## src/rtl/mul_sequencer.sv

```systemverilog
// ----------------------------------------------------------------------------
// mul_sequencer
//   Multi-cycle shift-add multiplier. It returns the low WIDTH bits of x_in*y_in.
//   The two's-complement low product equals the unsigned low product, so the
//   block does no sign handling. The block has no adder of its own. Every
//   partial-product add goes to the shared ALU through the arbiter's MUL port.
//
// Optional feature (macro MUL_EARLY_EXIT_EN):
//   When the macro is defined, iteration also stops once the remaining
//   multiplier bits are all zero. The result does not change.
//
// Ports:
//   clk, rst_n   clock (rising edge) and asynchronous active-low reset
//   start        one-cycle pulse; x_in/y_in are sampled when it is accepted (IDLE only)
//   x_in, y_in   multiplicand / multiplier
//   req_alu      shared-ALU request; alu_op/alu_x/alu_y are 0 when it is low
//   alu_result   combinational ALU sum, returned in the same cycle as req_alu
//   busy         high while iterating
//   done         one-cycle pulse when the product is complete
//   result       product; held until the next operation completes
// ----------------------------------------------------------------------------
module mul_sequencer #(
    parameter int unsigned WIDTH  = 16,
    parameter logic [5:0]  ADD_OP = 6'b000010
) (
    input  logic             clk,
    input  logic             rst_n,
    input  logic             start,
    input  logic [WIDTH-1:0] x_in,
    input  logic [WIDTH-1:0] y_in,
    output logic             req_alu,
    output logic [5:0]       alu_op,
    output logic [WIDTH-1:0] alu_x,
    output logic [WIDTH-1:0] alu_y,
    input  logic [WIDTH-1:0] alu_result,
    output logic             busy,
    output logic             done,
    output logic [WIDTH-1:0] result
);

    localparam int unsigned CntW = (WIDTH > 1) ? $clog2(WIDTH) : 1;
    localparam logic [CntW-1:0] CntLast = CntW'(WIDTH - 1);

    typedef enum logic [1:0] {StIdle, StIter, StDone} state_e;

    state_e            r_state;
    state_e            w_state_next;
    logic [WIDTH-1:0]  r_acc;
    logic [WIDTH-1:0]  r_mcand;
    logic [WIDTH-1:0]  r_mplier;
    logic [CntW-1:0]   r_cnt;
    logic [WIDTH-1:0]  r_result;
    logic              w_add;
    logic              w_early;

    // An add is needed only when the current multiplier bit is set.
    assign w_add = (r_state == StIter) && r_mplier[0];

`ifdef MUL_EARLY_EXIT_EN
    assign w_early = ((r_mplier >> 1) == '0);
`else
    assign w_early = 1'b0;
`endif

    // State register
    always_ff @(posedge clk or negedge rst_n) begin
        if (!rst_n) begin
            r_state <= StIdle;
        end else begin
            r_state <= w_state_next;
        end
    end

    // Next-state logic
    always_comb begin
        w_state_next = r_state;
        unique case (r_state)
            StIdle: if (start) w_state_next = StIter;
            StIter: if ((r_cnt == CntLast) || w_early) w_state_next = StDone;
            StDone: w_state_next = StIdle;
            default: w_state_next = StIdle;
        endcase
    end

    // Datapath registers
    always_ff @(posedge clk or negedge rst_n) begin
        if (!rst_n) begin
            r_acc    <= '0;
            r_mcand  <= '0;
            r_mplier <= '0;
            r_cnt    <= '0;
            r_result <= '0;
        end else begin
            unique case (r_state)
                StIdle: begin
                    if (start) begin
                        r_acc    <= '0;
                        r_mcand  <= x_in;
                        r_mplier <= y_in;
                        r_cnt    <= '0;
                    end
                end
                StIter: begin
                    if (w_add) r_acc <= alu_result;
                    r_mcand  <= r_mcand << 1;
                    r_mplier <= r_mplier >> 1;
                    r_cnt    <= r_cnt + 1'b1;
                end
                StDone: r_result <= r_acc;
                default: ;
            endcase
        end
    end

    // Output logic
    always_comb begin
        req_alu = w_add;
        alu_op  = w_add ? ADD_OP : 6'd0;
        alu_x   = w_add ? r_acc : '0;
        alu_y   = w_add ? r_mcand : '0;
        busy    = (r_state == StIter);
        done    = (r_state == StDone);
        // Bypass the finished accumulator so the result is already valid during done.
        result  = (r_state == StDone) ? r_acc : r_result;
    end

endmodule
```

## config.mk

```make
export PLATFORM = asap7
export DESIGN_NAME = mul_sequencer
export DESIGN_NICKNAME = d
export VERILOG_FILES = /design/src/rtl/mul_sequencer.sv
export SDC_FILE = /design/constraint.sdc
export NUM_CORES = 1
export LEC_CHECK = 0
export BUFFER_PORTS_ARGS = -buffer_cell BUFx2_ASAP7_75t_R
export CORE_MARGIN = 1.2
export CORE_UTILIZATION = 49
export CORNER = TC
export DETAILED_ROUTE_END_ITERATION = 8
export GPL_TIMING_DRIVEN = 0
export PLACE_DENSITY = 0.74
export SETUP_SLACK_MARGIN = 10.0
export SLEW_MARGIN = 0
export SYNTH_ARGS = -nofsm -noshare
export SYNTH_HDL_FRONTEND = slang
export SYNTH_SLANG_ARGS = --single-unit
```

## constraint.sdc

```tcl
# times in ps, capacitances in fF
create_clock -name clk -period 220 [get_ports clk]
set_input_delay 0 -clock clk [delete_from_list [all_inputs] [get_ports clk]]
set_output_delay 0 -clock clk [all_outputs]
set_load 1 [all_outputs]
```

==> run summary, run 1 <==
# H-tree levels: 3
Hold Path Class: in2reg
post-layout min period: 278 ps
CP Depth: 7
vias in the first global route: 4804
Reg clk slew, reported paths: 35 ps
status: complete, but fails checks
Via Count: 5011
reg2reg path depth: 9
critical path class: reg2out
final hold vios: 0
diode count: 0
CP max FO: 6
Tcrit/Tclk final: 126%
Die Ht: 12.8 microns
Yosys reg bits: 70
maximum number of pins on one net before global-route repair: 71
worst path cell trace: BUFx6f > BUFx6f > NAND2x2 > BUFx6f > NAND2x1 > OA21x2 > BUFx3
P&R area growth vs syn: 60.2%
Pwr Density: 33500 nW/um^2
Final Max Tran Viols: 0
slowest CP cell: DFFASRHQNx1
GRT Util Overall: 10.5%
post-synth top area share: 49.8%
share of layout cells above drive strength 1: 55.3%
most common cell after layout, fill and taps aside: BUFx2
fmax: 3.60 GHz
cell family with most CP delay: buffers and inverters
total grt overflow: 0
most frequent cell on the critical path: BUFx6f
hold_ws: 2.31 ps
worst rel slew slack: 79.7%
clock tree buffer depth: 2
Yosys cell types: 26
most frequent cells in the layout: BUFx2 (208), DFFASRHQNx1 (70), TIEHIx1 (70)
Rows: 38
clock sink count: 70
failing checks: negative setup slack
P_leak: 70.0 nW
number of top-level pins: 108
Worst Setup Slack post-DPL: -25.6 ps
WL per Instance: 1.81 microns
crit path DAT: 278 ps
Port Buffer Count: 102
CTS Buf Count: 9
Pre-antenna DRT Iters: 4
register area share after synthesis: 49.8%
worst clock skew: 6.48 ps
root buffer cell: BUFx2
Critical Path RT: 220 ps
worst vdd ir: 16.4 mV
synthesized area: 53.3 sq um
DPL Wire Length: 891 microns
placed cell count: 624
Crit path largest cell delay: 65 ps
syn avg cell area: 0.143 sq um
worst-skew pair later-pin latency: 65 ps
cell taking the most area after synthesis: DFFASRHQNx1
Via density: 6.22
Initial Utilization: 50.1%
setup ws final: -57.6 ps
Tightest Pin Transition: 64.9 ps
critical path endpoint category: output port
Synth Warn #: 1
hold depth: 6
# DRC: 0
synthesized instance count: 373
Max Cap Violations: 0
main area contributors after synthesis: DFFASRHQNx1 (50%), AOI21x1 (6.6%), OA211x2 (6.6%)
CP startpoint kind: flip-flop
fin cells: 806
Die ar.: 165 sq um
nets@finish: 776
global-route wire length before repair: 2250 microns
Final Setup Violations: 107
Die X-Extent: 12.8 microns
Routed Antenna Nets: 0
Routed WL: 1460 microns
placer congestion estimate: 0.549
CTS tree: built
worst path bufs/invs: 4
Initial DRC Count: 66
core area: 106 sq um
unrepaired setup endpoints after global routing: true
==> path summary, 6_finish.rpt <==
| check | start | end | slack [ps] |
|---|---|---|---|
| worst max-delay path | r_state[0] | result[11] | -58 |
| worst min-delay path | x_in[8] | r_mcand[8] | 2 |
| worst max register to register | r_state[0] | r_mplier[6] | -37 |
| worst min register to register | r_mplier[9] | r_mplier[9] | 56 |
| max in group asynchronous | rst_n | r_mplier[5] | 135 |
| min in group asynchronous | rst_n | r_result[5] | 7 |
==> sequential cells by signal, summed over array words and instances, names as in the netlist <==
signal    cells
r_mcand      16
r_cnt         4
r_mplier     16
r_acc        16
r_state       2
r_result     16
==> metal layers <==
metal | track usage, % | wire (microns)
M4 | 2.76 | 132
M3 | 22.4 | 764
M2 | 21.9 | 484
M6 | 0 | 0
M5 | 4.06 | 75
M7 | 0 | 0
==> through the flow <==
| step | TNS, ps | instance area [sq um] | power (mW) | utilization, % |
|---|---|---|---|---|
| after floorplan | -139 | 56.9 | 1.87 | - |
| after global placement | -674 | 66.6 | 2.14 | 62.6 |
| after detailed placement | -826 | 66.6 | 2.16 | 62.6 |
| after CTS | -3536 | 81.9 | 2.74 | 77.0 |
| after global routing | -5171 | 85.4 | 2.95 | 80.3 |
| final | -4183 | 85.4 | 2.86 | 80.3 |
==> Yosys cell counts (all sizes together) <==
cell type,count
NOR2,17
BUF,35
AO21,17
OA211,30
AOI21,30
OR2,2
AOI211,1
OAI22,1
TIEHI,1
NAND2,20
OA21,22
INV,54
AO32,2
OR3,32
TIELO,1
XNOR2,1
DFFASRHQN,70
AND2,1
AND3,33
OAI21,3
==> cell type report <==
class | instances | area [sq um]
sequential | 70 | 26.5
tap | 76 | 2.22
multi-input combinational | 212 | 22.4
timing repair buffer | 268 | 22.3
inverter | 54 | 2.54
tie | 75 | 3.28
clock buffer | 15 | 1.62
fill | 454 | 21.0
buffer | 35 | 4.42
clock inverter | 1 | 0.0729
==> tightest hold or removal path, cell delays in order <==
cell     delay [ps]
BUFx2            15
BUFx2            17
BUFx2            17
INVx1             7
OA211x2          25
AOI21x1           8
==> cells by family after synthesis <==
group	Yosys count	share of synthesized area [%]
compound gates	106	21.8
simple gates	105	17.4
buf+inv	89	10.5
flops	70	49.8
other cells	2	0.164
xor+xnor	1	0.301
==> report_power, final <==
| group | switching (mW) | internal (mW) |
|---|---|---|
| registers | 0.149 | 0.628 |
| clock network | 0.132 | 0.127 |
| logic | 0.776 | 1.05 |
| total | 1.06 | 1.80 |
==> what timing repair did <==
action | CTS | global route
cloned | 4 | 1
endpoints found under the hold margin | 51 | 81
pin swaps | 9 | 15
hold buffers | 117 | 16
resized for setup | 104 | 24
setup buffers | 21 | 7
endpoints found under the setup margin | 116 | 118
No activity file was read; power rests on OpenSTA's default activity.
==> run 2, diff against run 1 <==
- GPL_TIMING_DRIVEN: 0 -> not set
==> run summary, run 2 (synthesis results as in run 1) <==
status: complete, but fails checks (unchanged)
failing checks: negative setup slack (unchanged)
# DRC: 0 (unchanged)
Rows: 38 (unchanged)
Switch Pwr: 1.07 mW (was 1.06 mW)
routed wl M3: 823 microns (was 764 microns)
Max Cap Violations: 0 (unchanged)
placed cell count: 614 (was 624)
Final Max Tran Viols: 0 (unchanged)
Die ar.: 165 sq um (unchanged)
global-route wire length before repair: 2320 microns (was 2250 microns)
Logic pwr share: 63.6% (was 63.8%)
# H-tree levels: 3 (unchanged)
P_leak: 73.4 nW (was 70.0 nW)
worst clock skew: 5.35 ps (was 6.48 ps)
Worst Setup Slack post-DPL: -18.6 ps (was -25.6 ps)
share of layout cells above drive strength 1: 54.9% (was 55.3%)
placer congestion estimate: 0.543 (was 0.549)
maximum number of pins on one net before global-route repair: 57 (was 71)
GRT Util Overall: 10.9% (was 10.5%)
P&R area growth vs syn: 60.4% (was 60.2%)
Tcrit/Tclk final: 127% (was 126%)
root buffer cell: BUFx2 (unchanged)
fmax: 3.58 GHz (was 3.60 GHz)
Port Buffer Count: 102 (unchanged)
Pwr Density: 33200 nW/um^2 (was 33500 nW/um^2)
Initial Utilization: 50.1% (unchanged)
core area: 106 sq um (unchanged)
worst rel slew slack: 67.4% (was 79.7%)
post-layout min period: 279 ps (was 278 ps)
unrepaired setup endpoints after global routing: true (unchanged)
part of the power in the clock network: 9.4% (was 9.1%)
CTS tree: built (unchanged)
most common cell after layout, fill and taps aside: BUFx2 (unchanged)
Pre-antenna DRT Iters: 4 (unchanged)
WL M2: 459 microns (was 484 microns)
fin cells: 804 (was 806)
M4 Routed Length: 189 microns (was 132 microns)
critical path class: reg2out (unchanged)
CTS Buf Count: 9 (unchanged)
CP max FO: 8 (was 6)
diode count: 0 (unchanged)
Via density: 6.43 (was 6.22)
Tightest Pin Transition: 104 ps (was 64.9 ps)
most frequent cells in the layout: BUFx2 (201), DFFASRHQNx1 (70), TIEHIx1 (70) (was BUFx2 (208), DFFASRHQNx1 (70), TIEHIx1 (70))
Flop pwr share: 27.1% (was 27.2%)
nets@finish: 774 (was 776)
Crit path largest cell delay: 73 ps (was 65 ps)
slowest CP cell: DFFASRHQNx1 (unchanged)
Die Ht: 12.8 microns (unchanged)
fillcell total: 425 (was 454)
worst path cell trace: BUFx3 > BUFx6f > BUFx12f > NAND2x2 > BUFx6f > NOR2x1 > BUFx3 (was BUFx6f > BUFx6f > NAND2x2 > BUFx6f > NAND2x1 > OA21x2 > BUFx3)
crit path DAT: 279 ps (was 278 ps)
DPL Wire Length: 857 microns (was 891 microns)
Pint: 1.77 mW (was 1.80 mW)
Hold Path Class: in2reg (unchanged)
CP startpoint kind: flip-flop (unchanged)
clock sink count: 70 (unchanged)
Initial DRC Count: 147 (was 66)
vias in the first global route: 4804 (unchanged)
Routed Antenna Nets: 0 (unchanged)
Critical Path RT: 220 ps (about the same)
setup ws final: -59.2 ps (was -57.6 ps)
Final Setup Violations: 114 (was 107)
number of top-level pins: 108 (unchanged)
Routed WL: 1550 microns (was 1460 microns)
hold_ws: 3.43 ps (was 2.31 ps)
Die X-Extent: 12.8 microns (unchanged)
Via Count: 5169 (was 5011)
worst-skew pair later-pin latency: 63 ps (was 65 ps)
critical path endpoint category: output port (unchanged)
final hold vios: 0 (unchanged)
WL per Instance: 1.93 microns (was 1.81 microns)
clock tree buffer depth: 2 (unchanged)
Sw Share: 37.5% (was 37.0%)
total grt overflow: 0 (unchanged)
Reg clk slew, reported paths: 35 ps (about the same)
worst vdd ir: 13.4 mV (was 16.4 mV)
[run 2: stage by stage]
stage | utilization [%] | total power [mW] | TNS, ps | instance area [sq um]
final | 80.4 | 2.84 | -5378 | 85.6
after detailed placement | 61.7 | 2.12 | -437 | 65.7
after global placement | 61.7 | 2.10 | -211 | 65.7
after CTS | 76.7 | 2.66 | -4042 | 81.6
after floorplan | - | 1.87 | -139 | 56.9
after global routing | 80.4 | 2.92 | -6387 | 85.6
[run 2: power groups by stage]
stage,logic (mW),clock network [mW],registers [mW]
final,1.81,0.266,0.768
after global routing,1.87,0.276,0.777
after CTS,1.64,0.263,0.756
after detailed placement,1.36,0,0.762
after global placement,1.34,0,0.760
after floorplan,1.12,0,0.751
[run 2: path summary, 6_finish.rpt]
path                        startpoint           to  slack (ps)  cells after the start
max                         r_state[1]    alu_y[11]         -59                      7
max reg2reg                 r_state[0]   r_mcand[7]         -57                      8
min                            y_in[9]  r_mplier[9]           3                      6
min in group asynchronous        rst_n  r_result[2]          11                      6
max in group asynchronous        rst_n  r_result[7]         160                      7
min reg2reg                r_mplier[5]  r_mplier[5]          55                      1
[run 2: cell type report]
cell class                      instances  area, sq um  area share, %
Sequential cell                        70         26.5           31.0
Tie cell                               75         3.28           3.83
Tap cell                               76         2.22           2.59
Timing Repair inverter                  3        0.248          0.290
Multi-Input combinational cell        213         22.4           26.2
Inverter                               54         2.61           3.05
Clock inverter                          1       0.0729         0.0852
Clock buffer                           15         1.69           1.98
Timing Repair Buffer                  297         26.5           31.0
[run 2: what timing repair did]
item                                   in CTS  in global routing
pin swaps                                  23                 18
gates cloned                               13                  4
setup endpoints to repair                 118                114
setup buffers                              17                 19
hold buffers                              120                  6
gates resized for setup                    94                 44
endpoints found under the hold margin     119                  8
[run 2: routing by layer]
layer	share of wire, %	track usage, %
M3	53	23.3
M6	0	0
M5	5.0	3.96
M2	30	22.9
M4	12	2.71
M7	0	0
[run 2: critical path, delay by kind of cell, from the launching register on]
| kind | cells | cell delay, ps |
|---|---|---|
| buffers and inverters | 5 | 109 |
| flip-flops | 1 | 73 |
| AND/OR/NAND/NOR | 2 | 28 |
==> run 3, diff against run 2 <==
- ABC_AREA: not set -> 1
- CORE_UTILIZATION: 49 -> 50
==> run summary, run 3 <==
Initial DRC Count: 92 (was 147)
Flop pwr share: 28.6% (was 27.1%)
share of layout cells above drive strength 1: 45.2% (was 54.9%)
number of top-level pins: 108 (unchanged)
Die X-Extent: 13.7 microns (was 12.8 microns)
Port Buffer Count: 102 (unchanged)
clock sink count: 70 (unchanged)
reg2reg path depth: 9 (was 8)
vias in the first global route: 5214 (was 4804)
worst vdd ir: 15.9 mV (was 13.4 mV)
Routed WL: 1540 microns (was 1550 microns)
Pint: 1.60 mW (was 1.77 mW)
root buffer cell: BUFx4 (was BUFx2)
maximum number of pins on one net before global-route repair: 46 (was 57)
Async S/R FF share, synth: 100% (unchanged)
placer congestion estimate: 0.556 (was 0.543)
Post-Route Utilization: 78.0% (was 80.4%)
Logic pwr share: 61.2% (was 63.6%)
P&R area growth vs syn: 52.0% (was 60.4%)
worst rel slew slack: 62.3% (was 67.4%)
Final Setup Violations: 118 (was 114)
M4 Routed Length: 144 microns (was 189 microns)
status: complete, but fails checks (unchanged)
critical path endpoint category: output port (unchanged)
fin cells: 890 (was 804)
total grt overflow: 0 (unchanged)
Pwr Density: 27900 nW/um^2 (was 33200 nW/um^2)
global-route wire length before repair: 2420 microns (was 2320 microns)
synthesized instance count: 466 (was 373)
final hold vios: 0 (unchanged)
fmax: 3.61 GHz (was 3.58 GHz)
Reg clk slew, reported paths: 23 ps (was 35 ps)
Routed Antenna Nets: 0 (unchanged)
register area share after synthesis: 41.8% (was 49.8%)
Initial Utilization: 51.3% (was 50.1%)
P_leak: 79.8 nW (was 73.4 nW)
fillcell total: 490 (was 425)
Max Cap Violations: 0 (unchanged)
Pre-antenna DRT Iters: 4 (unchanged)
failing checks: negative setup slack (unchanged)
most common cell after layout, fill and taps aside: BUFx2 (unchanged)
CP startpoint kind: flip-flop (unchanged)
CTS Buf Count: 9 (unchanged)
main area contributors after synthesis: DFFASRHQNx1 (42%), NOR2x1 (9.0%), AOI21x1 (8.5%) (was DFFASRHQNx1 (50%), AOI21x1 (6.6%), OA211x2 (6.6%))
Critical Path RT: 220 ps (about the same)
crit path DAT: 277 ps (was 279 ps)
Via density: 6.00 (was 6.43)
most frequent cells in the layout: BUFx2 (174), INVx1 (82), DFFASRHQNx1 (70), TIEHIx1 (70), BUFx3 (68) (was BUFx2 (201), DFFASRHQNx1 (70), TIEHIx1 (70))
top cells by instance count after synthesis: INVx1 (83), DFFASRHQNx1 (70), NOR2x1 (65), AO21x1 (47), AOI21x1 (46) (was DFFASRHQNx1 (70), INVx1 (51), AND3x1 (33), OR3x1 (32))
nets@finish: 855 (was 774)
syn avg cell area: 0.136 sq um (was 0.143 sq um)
GRT Util Overall: 10.1% (was 10.9%)
register area: 26.5 sq um (unchanged)
Switch Pwr: 1.09 mW (was 1.07 mW)
routed wl M3: 823 microns (unchanged)
# H-tree levels: 3 (unchanged)
worst clock skew: 4.04 ps (was 5.35 ps)
Via Count: 5343 (was 5169)
Yosys reg bits: 70 (unchanged)
Synth Warn #: 1 (unchanged)
post-layout power: 2.69 mW (was 2.84 mW)
Die ar.: 187 sq um (was 165 sq um)
most common cell in the netlist: INVx1 (was DFFASRHQNx1)
Yosys cell types: 28 (was 26)
Synth Flop Type: DFFASRHQNx1 (unchanged)
Sw Share: 40.5% (was 37.5%)
critical path class: reg2out (unchanged)
WL M2: 496 microns (was 459 microns)
Tightest Pin Transition: 121 ps (was 104 ps)
CTS tree: built (unchanged)
# DRC: 0 (unchanged)
WL per Instance: 1.73 microns (was 1.93 microns)
area of the multi-input gates: 31.5 sq um (was 22.4 sq um)
CP max FO: 6 (was 8)
part of the power in the clock network: 10.2% (was 9.4%)
core area: 124 sq um (was 106 sq um)
DPL Wire Length: 917 microns (was 857 microns)
cell taking the most area after synthesis: DFFASRHQNx1 (unchanged)
synthesized area: 63.5 sq um (was 53.3 sq um)
unrepaired setup endpoints after global routing: true (unchanged)
worst-skew pair later-pin latency: 63 ps (about the same)
Final Max Tran Viols: 0 (unchanged)
clock tree buffer depth: 2 (unchanged)
post-layout min period: 277 ps (was 279 ps)
Hold Path Class: in2async (was in2reg)
setup ws final: -57.2 ps (was -59.2 ps)
diode count: 0 (unchanged)
placed cell count: 718 (was 614)
Tcrit/Tclk final: 126% (was 127%)
Rows: 41 (was 38)
Die Ht: 13.7 microns (was 12.8 microns)
post-synth top area share: 41.8% (was 49.8%)
run 3: changes by cell type after synthesis, moves of 25 or more:
cell,change
AND3x1,-32
OR3x1,-31
INVx1,+32
OA211x2,-30
NAND2x1,+25
AO21x1,+30
NOR2x1,+48
run 3: path summary, 6_finish.rpt:
path | start | end | slack [ps]
worst min-delay path | rst_n | r_result[2] | 1
min in group clk | alu_result[5] | r_acc[5] | 1
max in group asynchronous | rst_n | r_mcand[13] | 123
worst min register to register | r_mplier[15] | r_mplier[15] | 56
worst max register to register | r_state[0] | r_acc[13] | -32
worst max-delay path | r_state[0] | result[15] | -57
run 3: power by group through the flow:
stage	logic (mW)	clock network, mW	registers, mW
6_report	1.65	0.275	0.770
3_3_place_gp	1.22	0	0.749
2_1_floorplan	0.993	0	0.743
3_5_place_dp	1.23	0	0.752
4_1_cts	1.58	0.276	0.754
5_1_grt	1.72	0.289	0.781
run 3: area by class of cell:
cell class	instances	area share, %
clock buffer	13	1.71
multi-input combinational	274	32.6
timing repair buffer	289	28.1
sequential	70	27.5
clock inverter	2	0.166
inverter	85	4.02
tap	82	2.48
tie	75	3.40
run 3: repair_timing:
item / 4_1_cts / 5_1_grt
cloned: 8 / 2
hold buffers: 110 / 2
resized for setup: 104 / 31
pin swaps: 18 / 22
endpoints found under the setup margin: 109 / 121
setup buffers: 28 / 12
hold endpoints to repair: 118 / 4
run 3: metal layers:
| layer | global-route usage (%) | up-vias | share of wire (%) |
|---|---|---|---|
| M1 | - | 2044 | - |
| M2 | 21.0 | 2843 | 32 |
| M3 | 22.0 | 367 | 53 |
| M4 | 2.56 | 89 | 9.3 |
| M5 | 3.67 | 0 | 5.2 |
| M6 | 0 | 0 | 0 |
| M7 | 0 | - | 0 |
run 3: critical path: stages (launching register included):
cell         delay, ps
DFFASRHQNx1         67
BUFx6f              24
INVx6                8
NOR2x2              22
BUFx6f              29
NOR2x2              10
AO21x1              28
BUFx3               21
run 3: cells by family (layout without fill, tap and decap cells):
kind of cell | Yosys count | count (layout) | synth area share, %
AND/OR/NAND/NOR | 156 | 157 | 26.7
AO/OA/AOI/OAI | 116 | 116 | 19.3
XOR/XNOR | 1 | 1 | 0.253
buffers and inverters | 121 | 389 | 11.8
flip-flops | 70 | 70 | 41.8
other | 2 | 75 | 0.138
run 3: through the flow:
stage / setup TNS, ps / area [sq um] / worst slack (ps) / hold WS, ps
after CTS: -2579 / 94.0 / -51.7 / 0.0993
after floorplan: -318 / 67.3 / -16.7 / -21.2
after global placement: -0.619 / 77.0 / -0.619 / 24.3
after detailed placement: -53.9 / 77.0 / -5.35 / 24.4
final: -3392 / 96.5 / -57.2 / 1.14
after global routing: -4408 / 96.5 / -67.8 / 0.323
